<file path="src/rtl/writeback_stage.sv">
// Writeback stage: commits scalar results in one cycle and serializes vector lane writes.
// Optional retire counter enabled by defining WB_RETIRE_COUNT_EN.
module writeback_stage (
   input  logic        CLK,
   input  logic        RST,
   input  logic [76:0] PIPELINE_M,
   input  logic        VALID_M,
   output logic        STALL,
   output logic        SRF_WE,
   output logic [3:0]  SRF_WA,
   output logic [31:0] SRF_WD,
   output logic        VRF_WE,
   output logic [3:0]  VRF_WA,
   output logic [1:0]  VRF_LANE,
   output logic [7:0]  VRF_WD,
   output logic [15:0] RETIRED
);

   localparam int unsigned DATA_W = 32;
   localparam int unsigned REG_W  = 4;
   localparam int unsigned LANES  = 4;
   localparam int unsigned CNT_W  = 16;

   typedef struct packed {
      logic              reg_write;
      logic              mem_to_reg;
      logic              vec;
      logic [1:0]        rsvd;
      logic [REG_W-1:0]  dest;
      logic [LANES-1:0]  lane_mask;
      logic [DATA_W-1:0] alu_result;
      logic [DATA_W-1:0] read_data;
   } pipe_m_t;

   typedef enum logic {S_IDLE, S_VWRITE} state_t;

   pipe_m_t           pm;
   logic              unused_rsvd;
   logic              accept;
   logic [DATA_W-1:0] result_c;

   state_t            state_q, state_d;
   logic [LANES-1:0]  pend_q, pend_d;
   logic [REG_W-1:0]  dest_q, dest_d;
   logic [DATA_W-1:0] res_q, res_d;
   logic [1:0]        lane;

   logic              stall_d, srf_we_d, vrf_we_d;
   logic [REG_W-1:0]  srf_wa_d, vrf_wa_d;
   logic [DATA_W-1:0] srf_wd_d;
   logic [1:0]        vrf_lane_d;
   logic [7:0]        vrf_wd_d;

   assign pm          = PIPELINE_M;
   assign unused_rsvd = ^pm.rsvd;
   assign accept      = VALID_M && !STALL;
   assign result_c    = pm.mem_to_reg ? pm.read_data : pm.alu_result;

   // Priority pick of the lowest pending lane
   function automatic logic [1:0] low_lane(input logic [LANES-1:0] m);
      if (m[0])      return 2'd0;
      else if (m[1]) return 2'd1;
      else if (m[2]) return 2'd2;
      else           return 2'd3;
   endfunction

   // Next-state and next-output logic; the first lane is issued straight from IDLE
   always_comb begin
      state_d    = state_q;
      pend_d     = pend_q;
      dest_d     = dest_q;
      res_d      = res_q;
      lane       = 2'd0;
      srf_we_d   = 1'b0;
      srf_wa_d   = SRF_WA;
      srf_wd_d   = SRF_WD;
      vrf_we_d   = 1'b0;
      vrf_wa_d   = VRF_WA;
      vrf_lane_d = VRF_LANE;
      vrf_wd_d   = VRF_WD;
      case (state_q)
         S_IDLE: begin
            if (accept && pm.reg_write) begin
               if (!pm.vec) begin
                  srf_we_d = 1'b1;
                  srf_wa_d = pm.dest;
                  srf_wd_d = result_c;
               end else if (pm.lane_mask != 4'd0) begin
                  lane       = low_lane(pm.lane_mask);
                  vrf_we_d   = 1'b1;
                  vrf_wa_d   = pm.dest;
                  vrf_lane_d = lane;
                  vrf_wd_d   = 8'(result_c >> {lane, 3'b000});
                  pend_d     = pm.lane_mask & ~(4'b0001 << lane);
                  dest_d     = pm.dest;
                  res_d      = result_c;
                  if (pend_d != 4'd0) state_d = S_VWRITE;
               end
            end
         end
         S_VWRITE: begin
            lane       = low_lane(pend_q);
            vrf_we_d   = 1'b1;
            vrf_wa_d   = dest_q;
            vrf_lane_d = lane;
            vrf_wd_d   = 8'(res_q >> {lane, 3'b000});
            pend_d     = pend_q & ~(4'b0001 << lane);
            if (pend_d == 4'd0) state_d = S_IDLE;
         end
         default: state_d = S_IDLE;
      endcase
      stall_d = (state_d == S_VWRITE);
   end

   always_ff @(posedge CLK) begin
      if (RST) begin
         state_q  <= S_IDLE;
         pend_q   <= '0;
         dest_q   <= '0;
         res_q    <= '0;
         STALL    <= 1'b0;
         SRF_WE   <= 1'b0;
         SRF_WA   <= '0;
         SRF_WD   <= '0;
         VRF_WE   <= 1'b0;
         VRF_WA   <= '0;
         VRF_LANE <= '0;
         VRF_WD   <= '0;
      end else begin
         state_q  <= state_d;
         pend_q   <= pend_d;
         dest_q   <= dest_d;
         res_q    <= res_d;
         STALL    <= stall_d;
         SRF_WE   <= srf_we_d;
         SRF_WA   <= srf_wa_d;
         SRF_WD   <= srf_wd_d;
         VRF_WE   <= vrf_we_d;
         VRF_WA   <= vrf_wa_d;
         VRF_LANE <= vrf_lane_d;
         VRF_WD   <= vrf_wd_d;
      end
   end

`ifdef WB_RETIRE_COUNT_EN
   logic [CNT_W-1:0] retired_q;

   always_ff @(posedge CLK) begin
      if (RST)         retired_q <= '0;
      else if (accept) retired_q <= retired_q + CNT_W'(1);
   end

   assign RETIRED = retired_q;
`else
   assign RETIRED = CNT_W'(0);
`endif

endmodule

</file>
<file path="config.mk">
export PLATFORM = asap7
export DESIGN_NAME = writeback_stage
export DESIGN_NICKNAME = d
export VERILOG_FILES = /design/src/rtl/writeback_stage.sv
export SDC_FILE = /design/constraint.sdc
export NUM_CORES = 1
export LEC_CHECK = 0
export BUFFER_PORTS_ARGS = -buffer_cell BUFx2_ASAP7_75t_R
export CAP_MARGIN = 20
export CORE_ASPECT_RATIO = 0.75
export CORE_MARGIN = 1
export CORE_UTILIZATION = 55
export CORNER = BC
export DETAILED_ROUTE_END_ITERATION = 10
export GPL_TIMING_DRIVEN = 0
export MAX_ROUTING_LAYER = M5
export PLACE_DENSITY = 0.88
export SLEW_MARGIN = 20
export SYNTH_ARGS = -nofsm -noshare
export SYNTH_HDL_FRONTEND = slang
export SYNTH_SLANG_ARGS = --single-unit
</file>
<file path="constraint.sdc">
# times in ps, capacitances in fF
create_clock -name CLK -period 410 [get_ports CLK]
set_input_delay 20.5 -clock CLK [delete_from_list [all_inputs] [get_ports CLK]]
set_output_delay 20.5 -clock CLK [all_outputs]
set_load 1 [all_outputs]
</file>
### Word level (Yosys, flattened, before mapping)

Index checks and enable logic that the tools add are counted.

* add/sub/neg operators: 0
* multipliers: 0
* divide/modulo/power cells: 0
* $lt $le $gt $ge: 0
* equality and inequality tests: 3
* shift operators: 4
* mux-type cells: 39
* bitwise gates (word level): 7
* reduce and logical (&&, ||, !) cells: 10

Operators by type and width (count)
* $shr A32 B5 Y8: 2
* $mux W32: 1
* $mux W2: 12
* $mux W4: 6
* $mux W8: 3
* $pmux W4 S2: 2
* $pmux W8 S2: 1
* $mux W1: 11
* $and A4 B4 Y4: 2
* $not A4 Y4: 2
* $reduce_bool A4 Y1: 2
* $shl A1 B2 Y4 const A: 2
* $ne A2 B2 Y1 const B: 3
* $reduce_and A3 Y1: 2
* $logic_not A4 Y1: 1
* $pmux W1 S2: 2
* $pmux W2 S2: 1
* $reduce_and A4 Y1: 1
* $not A1 Y1: 3
* $reduce_or A3 Y1: 1
* $logic_and A1 B1 Y1: 2
* $logic_not A1 Y1: 1

* register bits after elaboration: 93
* latch bits: 0
* bits in writable memories: 0
* memory bits (read-only): 0
* output and inout port bits: 69
* word-level logic and storage cells: 74
* memories: 0

### Depth between registers and ports, before layout

Gate-level depths: netlist of run 1.

* depth in word-level cells: 16
* depth in mapped cells: 8
* depth with buffers taken out: 5

### Worst setup path before layout of run 1

No wires, ideal clock.

* path kind: register -> register
* start: reg state_q
* end: reg VRF_WA[3]
* library setup time: 13.7 ps
* arrival: 167.9 ps
* data required time: 396.3 ps
* slack: 228.4 ps
* cell stages (with the launch flop): 7
* clock period less this slack: 181.6 ps
* path through: DFFHQNx1 > AND4x1 > OA21x2 > BUFx4f > NAND2x1 > OA211x2 > AOI211x1

* word-level cells in the longest chain between the ends: 5
* elaborated cells between the ends (all ways): 9

Ends and longest elaborated chain
* start, declared: line 42 `state_t state_q, state_d;`
* start signal, assigned: line 130 `state_q <= state_d;`
* $logic_not A1 Y1
* $logic_and A1 B1 Y1 (2 in series)
* $ne A2 B2 Y1 (no line)
* $reduce_and A3 Y1 (no line)
* end signal, assigned: line 139 `VRF_WA <= vrf_wa_d;`
* end, declared: line 13 `output logic [3:0] VRF_WA,`

Parallel ways exist; a longest one is shown, timed or not.
A chain may end at the register's enable or synchronous reset.

### Worst setup path after layout of run 1

Same ends and word-level chain as after synthesis.

==> impl_metrics.toml, run 1 <==
[sta]
period_needed_ps = 202
hold_viol_final = 0
worstMarginPinSlew_ps = 64.3
setup_viol = 0
relSlewSlack = 0.799
clock_skew_ps = 3.23
drv_slew = 0
post-route-period-util = 0.493
setup-tns-final_ps = 0
grt_setup_unrepaired = "false"
clock.fmax_mhz = 4950

[yosys]
syn_inst = 549
syn_area_um2 = 66.7
yosysWarnings = 1
yosysUniqueCellTypes = 27
syn_avg_cell_area_um2 = 0.122
ys_ff_latch = 84
yosysSeqAreaShare = 0.367

[grt]
grt_pass1_vias = 5323
busiest_layer = "M2"
grt_pass1_wl_mm = 2.64
grtUsagem4 = 0.0462
grtUsagem2 = 0.313
grt_max_degree = 14
grt_use_total = 0.160
grt_use_m3 = 0.218
overflow = 0

[cells_and_area]
drive_above_1_share = 0.503
stdcell_area_um2 = 81.0
final_common_cell = "BUFx2"
syn_to_final_growth_pct = 21.5
diodes = 0
multi_input_area_um2 = 34.7
finalNetCount = 787
seq_area_um2 = 24.5
nFillCells = 635
layout_common_cells = "BUFx2 (186), AO21x1 (89), DFFHQNx1 (84), OA211x2 (65), INVx1 (60)"

[min_path]
whs_endpoint = "dest_q[0]"
min_from = "PIPELINE_M[68]"
hold_class = "input port to flop"
min_path_cells = 4

[routing]
vias = 5586
antenna_left = 0
wl_m4_um = 284
wl_m2_um = 630
drtPass1Iterations = 4
wl_mm = 1.70
drcViolationCount = 0
wl_m3_um = 735
drt_iter0_drc = 123
via_per_inst = 7.14
wire_per_inst_um = 2.18

[outcome]
outcome = "complete, no violations"

[pwr]
ir_worst_vdd_uv = 2550
leakagePower_nw = 51.7
power_per_cell_area_nw_per_um2 = 8960
p_total_w = 0.000726

[clock_network]
insertion_delay_ps = 48
cts_tree = "done"
cts.path.max_buffers = 2
root_buffer = "BUFx4"
clk_pin_slew_ps = 20
cts.sinks = 84
h-tree-depth = 3
postCtsSetupBuffers = 0
post_cts.resized_instances = 0
cts_hold_buf = 4
cts_buffers = 9

[critical_path]
crit_fanout = 10
worst_setup_path_end_kind = "flop"
rrSetupSlack_ps = 208
worst-r2r-cell-count = 6
reg2reg_from = "state_q"
required_ps = 448
worstSetupPathType = "flop to flop"
arrival_ps = 240
reg2reg_to = "VRF_WA[3]"
crit_path_start_kind = "flop"

[floorplan]
rows = 35
start_util = 0.556
coreArea_um2 = 120
die_y_um = 11.5
fp.dieArea_um2 = 170
die_w_um = 14.7
pin_count = 149

[flow_run]
drv_cap = 0

[place]
gp_congestion = 0.637
port_buffers = 128
dpl_cell_area_um2 = 78.7
dp_hpwl_mm = 1.40
[through the flow]
step           setup slack (ps)  std cells  hold WS (ps)  utilization
6_report                    208        782          1.91        0.676
2_1_floorplan               228        564          26.8            -
3_3_place_gp                213        762          39.4        0.657
3_5_place_dp                211        762          40.1        0.657
5_1_grt                     205        782          2.74        0.676
4_1_cts                     212        782          2.38        0.676
[logic make-up (layout without fill, tap and decap cells)]
logic type,Yosys count,in the layout,share of synthesized area
compound gates,218,218,0.356
fa+ha+maj,1,1,0.00197
buf+inv,123,271,0.113
flops,84,84,0.367
other cells,1,16,0.000656
simple gates,122,122,0.162
[flip-flops by register name, indices dropped and copies added, names as in the netlist]
| name | cells |
|---|---|
| state_q | 1 |
| VRF_WE | 1 |
| dest_q | 4 |
| pend_q | 3 |
| SRF_WA | 4 |
| res_q | 24 |
| VRF_WD | 8 |
| VRF_LANE | 2 |
| SRF_WE | 1 |
| SRF_WD | 32 |
| VRF_WA | 4 |
[synthesized netlist by cell type (all sizes together)]
| cell type | number | area (um2) |
|---|---|---|
| OA33 | 1 | 0.146 |
| OR2 | 7 | 0.612 |
| OR3 | 17 | 1.49 |
| INV | 60 | 2.62 |
| BUF | 63 | 4.90 |
| MAJ | 1 | 0.131 |
| OA211 | 65 | 7.58 |
| AND4 | 1 | 0.102 |
| NOR2 | 13 | 1.14 |
| AND3 | 5 | 0.437 |
| AOI211 | 14 | 2.45 |
| AO221 | 3 | 0.437 |
| NAND2 | 30 | 2.74 |
| AOI21 | 10 | 1.17 |
| OA21 | 21 | 2.14 |
| OAI22 | 8 | 1.17 |
| OA22 | 1 | 0.146 |
| OAI21 | 5 | 0.583 |
| AO32 | 1 | 0.117 |
| AND2 | 49 | 4.29 |
| DFFHQN | 84 | 24.5 |
| AO21 | 89 | 7.79 |
| TIELO | 1 | 0.0437 |
[report_power, final]
part / internal [W] / switching, W
Sequential: 0.000329 / 0.00000774
Combinational: 0.0000859 / 0.0000793
Clock: 0.000116 / 0.000109
Total: 0.000530 / 0.000196
[layout make-up]
type / count / share of cell area
multi-input cells: 341 / 0.428
flip-flops and latches: 84 / 0.302
repair buffers: 132 / 0.119
plain buffers: 63 / 0.0605
inverters: 60 / 0.0324
well taps: 70 / 0.0252
clock buffers: 14 / 0.0228
tie cells: 16 / 0.00864
clock inverters: 2 / 0.00180
[metal layers]
metal / share of wire / vias up
M6: 0 / 0
M2: 0.37 / 2855
M5: 0.030 / 0
M4: 0.17 / 69
M3: 0.43 / 494
M7: 0 / -
M1: - / 2168
[how the worst max path moves through the flow]
stage / from / end / slack [ps] / cells after the start
floorplan: state_q / VRF_WA[3] / 228 / 6
global placement: state_q / res_q[27] / 213 / 5
detailed placement: state_q / res_q[27] / 211 / 5
CTS: state_q / VRF_WA[3] / 212 / 6
global route: state_q / VRF_WA[3] / 205 / 6
finish: state_q / VRF_WA[3] / 208 / 6
[worst max-delay path, stage by stage (launching register included)]
cell,delay [ps]
DFFHQNx1,56
AND4x1,41
OA21x2,24
BUFx4f,19
NAND2x1,12
OA211x2,28
AOI211x1,10
(Power assumes the default switching activity.)
==> run 2: changes to the inputs <==
--- a/config.mk
+++ b/config.mk
@@ -9,12 +9,12 @@
 export CAP_MARGIN = 20
 export CORE_ASPECT_RATIO = 0.75
 export CORE_MARGIN = 1
-export CORE_UTILIZATION = 55
+export CORE_UTILIZATION = 48
 export CORNER = BC
 export DETAILED_ROUTE_END_ITERATION = 10
 export GPL_TIMING_DRIVEN = 0
 export MAX_ROUTING_LAYER = M5
-export PLACE_DENSITY = 0.88
+export PLACE_DENSITY = 0.82
 export SLEW_MARGIN = 20
 export SYNTH_ARGS = -nofsm -noshare
 export SYNTH_HDL_FRONTEND = slang
==> constraint.sdc (replaced) <==
# times in ps, capacitances in fF
create_clock -name CLK -period 167 [get_ports CLK]
set_input_delay 8.35 -clock CLK [delete_from_list [all_inputs] [get_ports CLK]]
set_output_delay 8.35 -clock CLK [all_outputs]
set_load 1 [all_outputs]
==> impl_metrics.toml, run 2 (synthesis gave the netlist of run 1 again) <==
[routing]
antenna_left = 0
wire_per_inst_um = 2.11
route.top_layer_used = "M5"
wl_m3_um = 726
wl_m4_um = 283
drcViolationCount = 0
drtPass1Iterations = 4
wl_m2_um = 690
drt_iter0_drc = 131
wl_mm = 1.76
vias = 5783
via_per_inst = 6.96

[floorplan]
coreArea_um2 = 135
rows = 37
die_y_um = 12.2
die_w_um = 15.6
fp.dieArea_um2 = 191
pin_count = 149
start_util = 0.493

[clock_network]
cts_buffers = 9
root_buffer = "BUFx4"
cts.sinks = 84
clk_pin_slew_ps = 19
cts.path.max_buffers = 2
cts_tree = "done"
insertion_delay_ps = 48
h-tree-depth = 3

[grt]
grt_use_total = 0.144
grt_pass1_vias = 5249
grt_pass1_wl_mm = 2.67
overflow = 0
grt_max_degree = 14

[place]
gp_congestion = 0.637
dpl_cell_area_um2 = 79.0
dp_hpwl_mm = 1.39
port_buffers = 128
dp.cells = 766

[critical_path]
critical_path_buf_inv_count = 1
path_delay_family = "compound AO/OA/AOI/OAI gates"
worst-r2r-cell-count = 6
worst_setup_path_end_kind = "flop"
required_ps = 208
crit_fanout = 6
arrival_ps = 213
cp.depth = 6
worstSetupPathType = "flop to flop"
critPathSlowestCell = "DFFHQNx1"
crit_path_start_kind = "flop"
slowest_delay_ps = 44
crit_chain = "AND4x2 -> OAI21x1 -> BUFx6f -> OA22x2 -> OA21x2 -> NOR2x1"

[cells_and_area]
nFillCells = 699
reg_top3 = "SRF_WD: 32 flops, res_q: 24 flops, VRF_WD: 8 flops"
finalNonFillerCells = 831
largest_reg_flops = 32
final_common_cell = "BUFx2"
drive_above_1_share = 0.534
stdcell_area_um2 = 85.6
utilization = 0.632
diodes = 0
layout_common_cells = "BUFx2 (214), AO21x1 (89), DFFHQNx1 (84), OA211x2 (65), INVx1 (60)"
top_register = "SRF_WD"
finalNetCount = 832
syn_to_final_growth_pct = 28.3

[pwr]
power_per_cell_area_nw_per_um2 = 21600
p_seq_frac = 0.446
ir_worst_vdd_uv = 7350
combPwrFrac = 0.235
leakagePower_nw = 56.2
p_int_w = 0.00137
netSwitchingFraction = 0.261
p_clk_frac = 0.319
switchingPower_w = 0.000484

[sta]
relSlewSlack = 0.799
grt_setup_unrepaired = "true"
clock_skew_ps = 2.71
setup-tns-final_ps = -33.4
hold_viol_final = 0
worstMarginPinSlew_ps = 64.2
period_needed_ps = 172
clock.fmax_mhz = 5820
post-route-period-util = 1.03
drv_slew = 0
setup_slack_ps = -4.82
setup_viol = 9

[outcome]
violations = "setup timing"
outcome = "finished, violations left"

[min_path]
min_path_cells = 3
hold_class = "input port to flop"

[flow_run]
drv_cap = 0
run 2: per-layer routing:
| metal | GRT usage | up-vias |
|---|---|---|
| M3 | 0.187 | 499 |
| M2 | 0.276 | 2945 |
| M1 | - | 2260 |
| M5 | 0.0274 | 0 |
| M4 | 0.0558 | 79 |
| M6 | - | 0 |
| M7 | - | - |
run 2: area by class of cell:
class                      count  area, um2  area share
clock buffer                  15       2.13      0.0249
buffer                        63       5.60      0.0654
multi-input combinational    342       34.8       0.407
sequential                    84       24.5       0.286
tie                           16      0.700     0.00818
clock inverter                 1     0.0729    0.000852
tap                           74       2.16      0.0252
inverter                      60       2.62      0.0307
timing repair buffer         176       13.0       0.152
run 2: worst reg2reg max path, stage delays in order (launching register included):
cell and delay [ps]:
DFFHQNx1 44, AND4x2 35, OAI21x1 21, BUFx6f 23
OA22x2 21, OA21x2 13, NOR2x1 8
run 2: power groups by stage:
stage          Combinational (W)  Sequential [W]  Clock [W]
4_1_cts                 0.000425        0.000826   0.000591
6_report                0.000436        0.000826   0.000590
5_1_grt                 0.000454        0.000827   0.000610
3_3_place_gp            0.000397        0.000854          0
2_1_floorplan           0.000292        0.000852          0
3_5_place_dp            0.000400        0.000855          0
run 2: repair_timing:
item                                    4_1_cts  5_1_grt
resized for setup                             9       12
gates cloned                                  1        4
endpoints found under the hold margin        59        0
hold buffers                                 38        0
setup buffers                                 3        3
pin swaps                                     1        9
endpoints found under the setup margin       73       54
run 2: path summary, 6_finish.rpt:
path                    end            from  slack (ps)
setup / recovery  pend_q[3]         state_q          -5
hold / removal    res_q[14]  PIPELINE_M[46]           2
setup reg to reg  pend_q[3]         state_q          -5
hold reg to reg   dest_q[2]       dest_q[2]          40
run 2: stage by stage:
step	total power [W]	hold WS, ps	setup slack, ps
final	0.00185	1.76	-4.82
after detailed placement	0.00125	31.0	-19.1
after global routing	0.00189	0.0488	-11.3
after floorplan	0.00114	12.1	-8.83
after global placement	0.00125	30.3	-19.1
after CTS	0.00184	0.799	-2.58
==> run 3: changes to the inputs <==
--- a/config.mk
+++ b/config.mk
@@ -9,12 +9,13 @@
 export CAP_MARGIN = 20
 export CORE_ASPECT_RATIO = 0.75
 export CORE_MARGIN = 1
-export CORE_UTILIZATION = 48
+export CORE_UTILIZATION = 35
 export CORNER = BC
 export DETAILED_ROUTE_END_ITERATION = 10
 export GPL_TIMING_DRIVEN = 0
 export MAX_ROUTING_LAYER = M5
-export PLACE_DENSITY = 0.82
+export PLACE_DENSITY = 0.65
+export RECOVER_POWER = 100
 export SLEW_MARGIN = 20
 export SYNTH_ARGS = -nofsm -noshare
 export SYNTH_HDL_FRONTEND = slang
==> impl_metrics.toml, run 3 (synthesis gave the netlist of run 1 again) <==
[outcome]
outcome = "finished, violations left"
violations = "setup timing"

[cells_and_area]
drive_above_1_share = 0.538
layout_common_cells = "BUFx2 (213), AO21x1 (89), DFFHQNx1 (83), OA211x2 (65), INVx1 (60)"
reg_top3 = "SRF_WD: 32 flops, res_q: 24 flops, VRF_WD: 8 flops"
largest_reg_flops = 32
utilization = 0.464
diodes = 0
syn_to_final_growth_pct = 28.2
final_common_cell = "BUFx2"
top_register = "SRF_WD"
finalNonFillerCells = 841
finalNetCount = 832
nFillCells = 956

[place]
gp_congestion = 0.643
dp_hpwl_mm = 1.51
port_buffers = 128
dp.cells = 778
pre_cts_slack_ps = -21.6

[grt]
overflow = 0
grt_use_total = 0.120
grt_pass1_vias = 5432
grt_pass1_wl_mm = 2.90
grtUsagem4 = 0.0326
busiest_layer = "M2"
grt_max_degree = 13
grtUsagem2 = 0.241
grt_use_m3 = 0.157

[sta]
period_needed_ps = 171
relSlewSlack = 0.801
worstMarginPinSlew_ps = 63.6
clock.fmax_mhz = 5840
grt_setup_unrepaired = "true"
drv_slew = 0
setup_viol = 6
clock_skew_ps = 3.08
setup_slack_ps = -4.37
hold_viol_final = 0
post-route-period-util = 1.03
setup-tns-final_ps = -12.6
hold_ws_ps = 0.862

[routing]
drcViolationCount = 0
via_per_inst = 6.77
drtPass1Iterations = 4
antenna_left = 0
wl_mm = 1.91
wire_per_inst_um = 2.27
drt_iter0_drc = 167
vias = 5695

[critical_path]
reg2reg_from = "state_q"
rrSetupSlack_ps = -4
worstSetupPathType = "flop to flop"
crit_fanout = 5
reg2reg_to = "pend_q[3]"
crit_end = "pend_q[3]"
worst_setup_path_end_kind = "flop"
required_ps = 206
worst-r2r-cell-count = 6
startpoint = "state_q"
arrival_ps = 210
crit_path_start_kind = "flop"

[flow_run]
drv_cap = 0

[floorplan]
coreArea_um2 = 184
fp.dieArea_um2 = 250
pin_count = 149
start_util = 0.362
die_y_um = 14.0
die_w_um = 17.9
rows = 43

[clock_network]
cts.sinks = 84
cts_tree = "done"
cts.path.max_buffers = 2
cts_buffers = 9
root_buffer = "BUFx4"
clk_pin_slew_ps = 19
h-tree-depth = 3
insertion_delay_ps = 48

[min_path]
hold_class = "input port to flop"

[pwr]
leakagePower_nw = 55.6
ir_worst_vdd_uv = 8130
power_per_cell_area_nw_per_um2 = 20900
-- run 3: what timing repair did --
action,in CTS,in global routing
gates cloned,4,0
hold buffers,36,0
gates resized for setup,14,8
pin swaps,1,7
setup endpoints to repair,76,67
hold endpoints to repair,55,0
setup buffers,7,3
-- run 3: where the power goes --
| part | internal [W] | switching [W] |
|---|---|---|
| combinational | 0.000232 | 0.000206 |
| clock | 0.000271 | 0.000250 |
| sequential | 0.000808 | 0.0000183 |
| total | 0.00131 | 0.000474 |
-- run 3: worst min path at each step --
stage / slack [ps] / start / to / depth (start not counted)
floorplan: 12 / PIPELINE_M[71] / dest_q[3] / 2
global placement: 31 / PIPELINE_M[70] / dest_q[2] / 3
detailed placement: 32 / PIPELINE_M[70] / dest_q[2] / 3
CTS: 0.5 / PIPELINE_M[63] / SRF_WD[31] / 3
global route: 0.4 / PIPELINE_M[57] / res_q[25] / 3
finish: 0.9 / PIPELINE_M[63] / SRF_WD[31] / 3
-- run 3: stage by stage --
| stage | total power (W) | instance area [um2] |
|---|---|---|
| 6_report | 0.00178 | 85.5 |
| 5_1_grt | 0.00183 | 85.5 |
| 4_1_cts | 0.00178 | 85.0 |
| 3_5_place_dp | 0.00126 | 79.3 |
| 3_3_place_gp | 0.00126 | 79.3 |
| 2_1_floorplan | 0.00114 | 67.5 |
-- run 3: layout make-up --
class                   instances  area (um2)  area share
plain buffers                  62        5.22      0.0610
clock buffers                  14        1.81      0.0211
inverters                      60        2.62      0.0307
multi-input cells             342        35.0       0.409
flip-flops and latches         84        24.5       0.287
well taps                      86        2.51      0.0293
tie cells                      16       0.700     0.00818
repair buffers                177        13.2       0.154
-- run 3: metal layers --
layer,vias up,wire [um]
M5,0,74
M4,88,215
M3,382,788
M7,-,0
M6,0,0
M1,2258,-
M2,2967,833
-- run 3: worst max-delay path: stages, from the launching register on --
cell      delay, ps
DFFHQNx2         45
AND4x2           35
OAI21x1          21
BUFx6f           21
OA22x2           19
OA21x2           13
NOR2x1            7
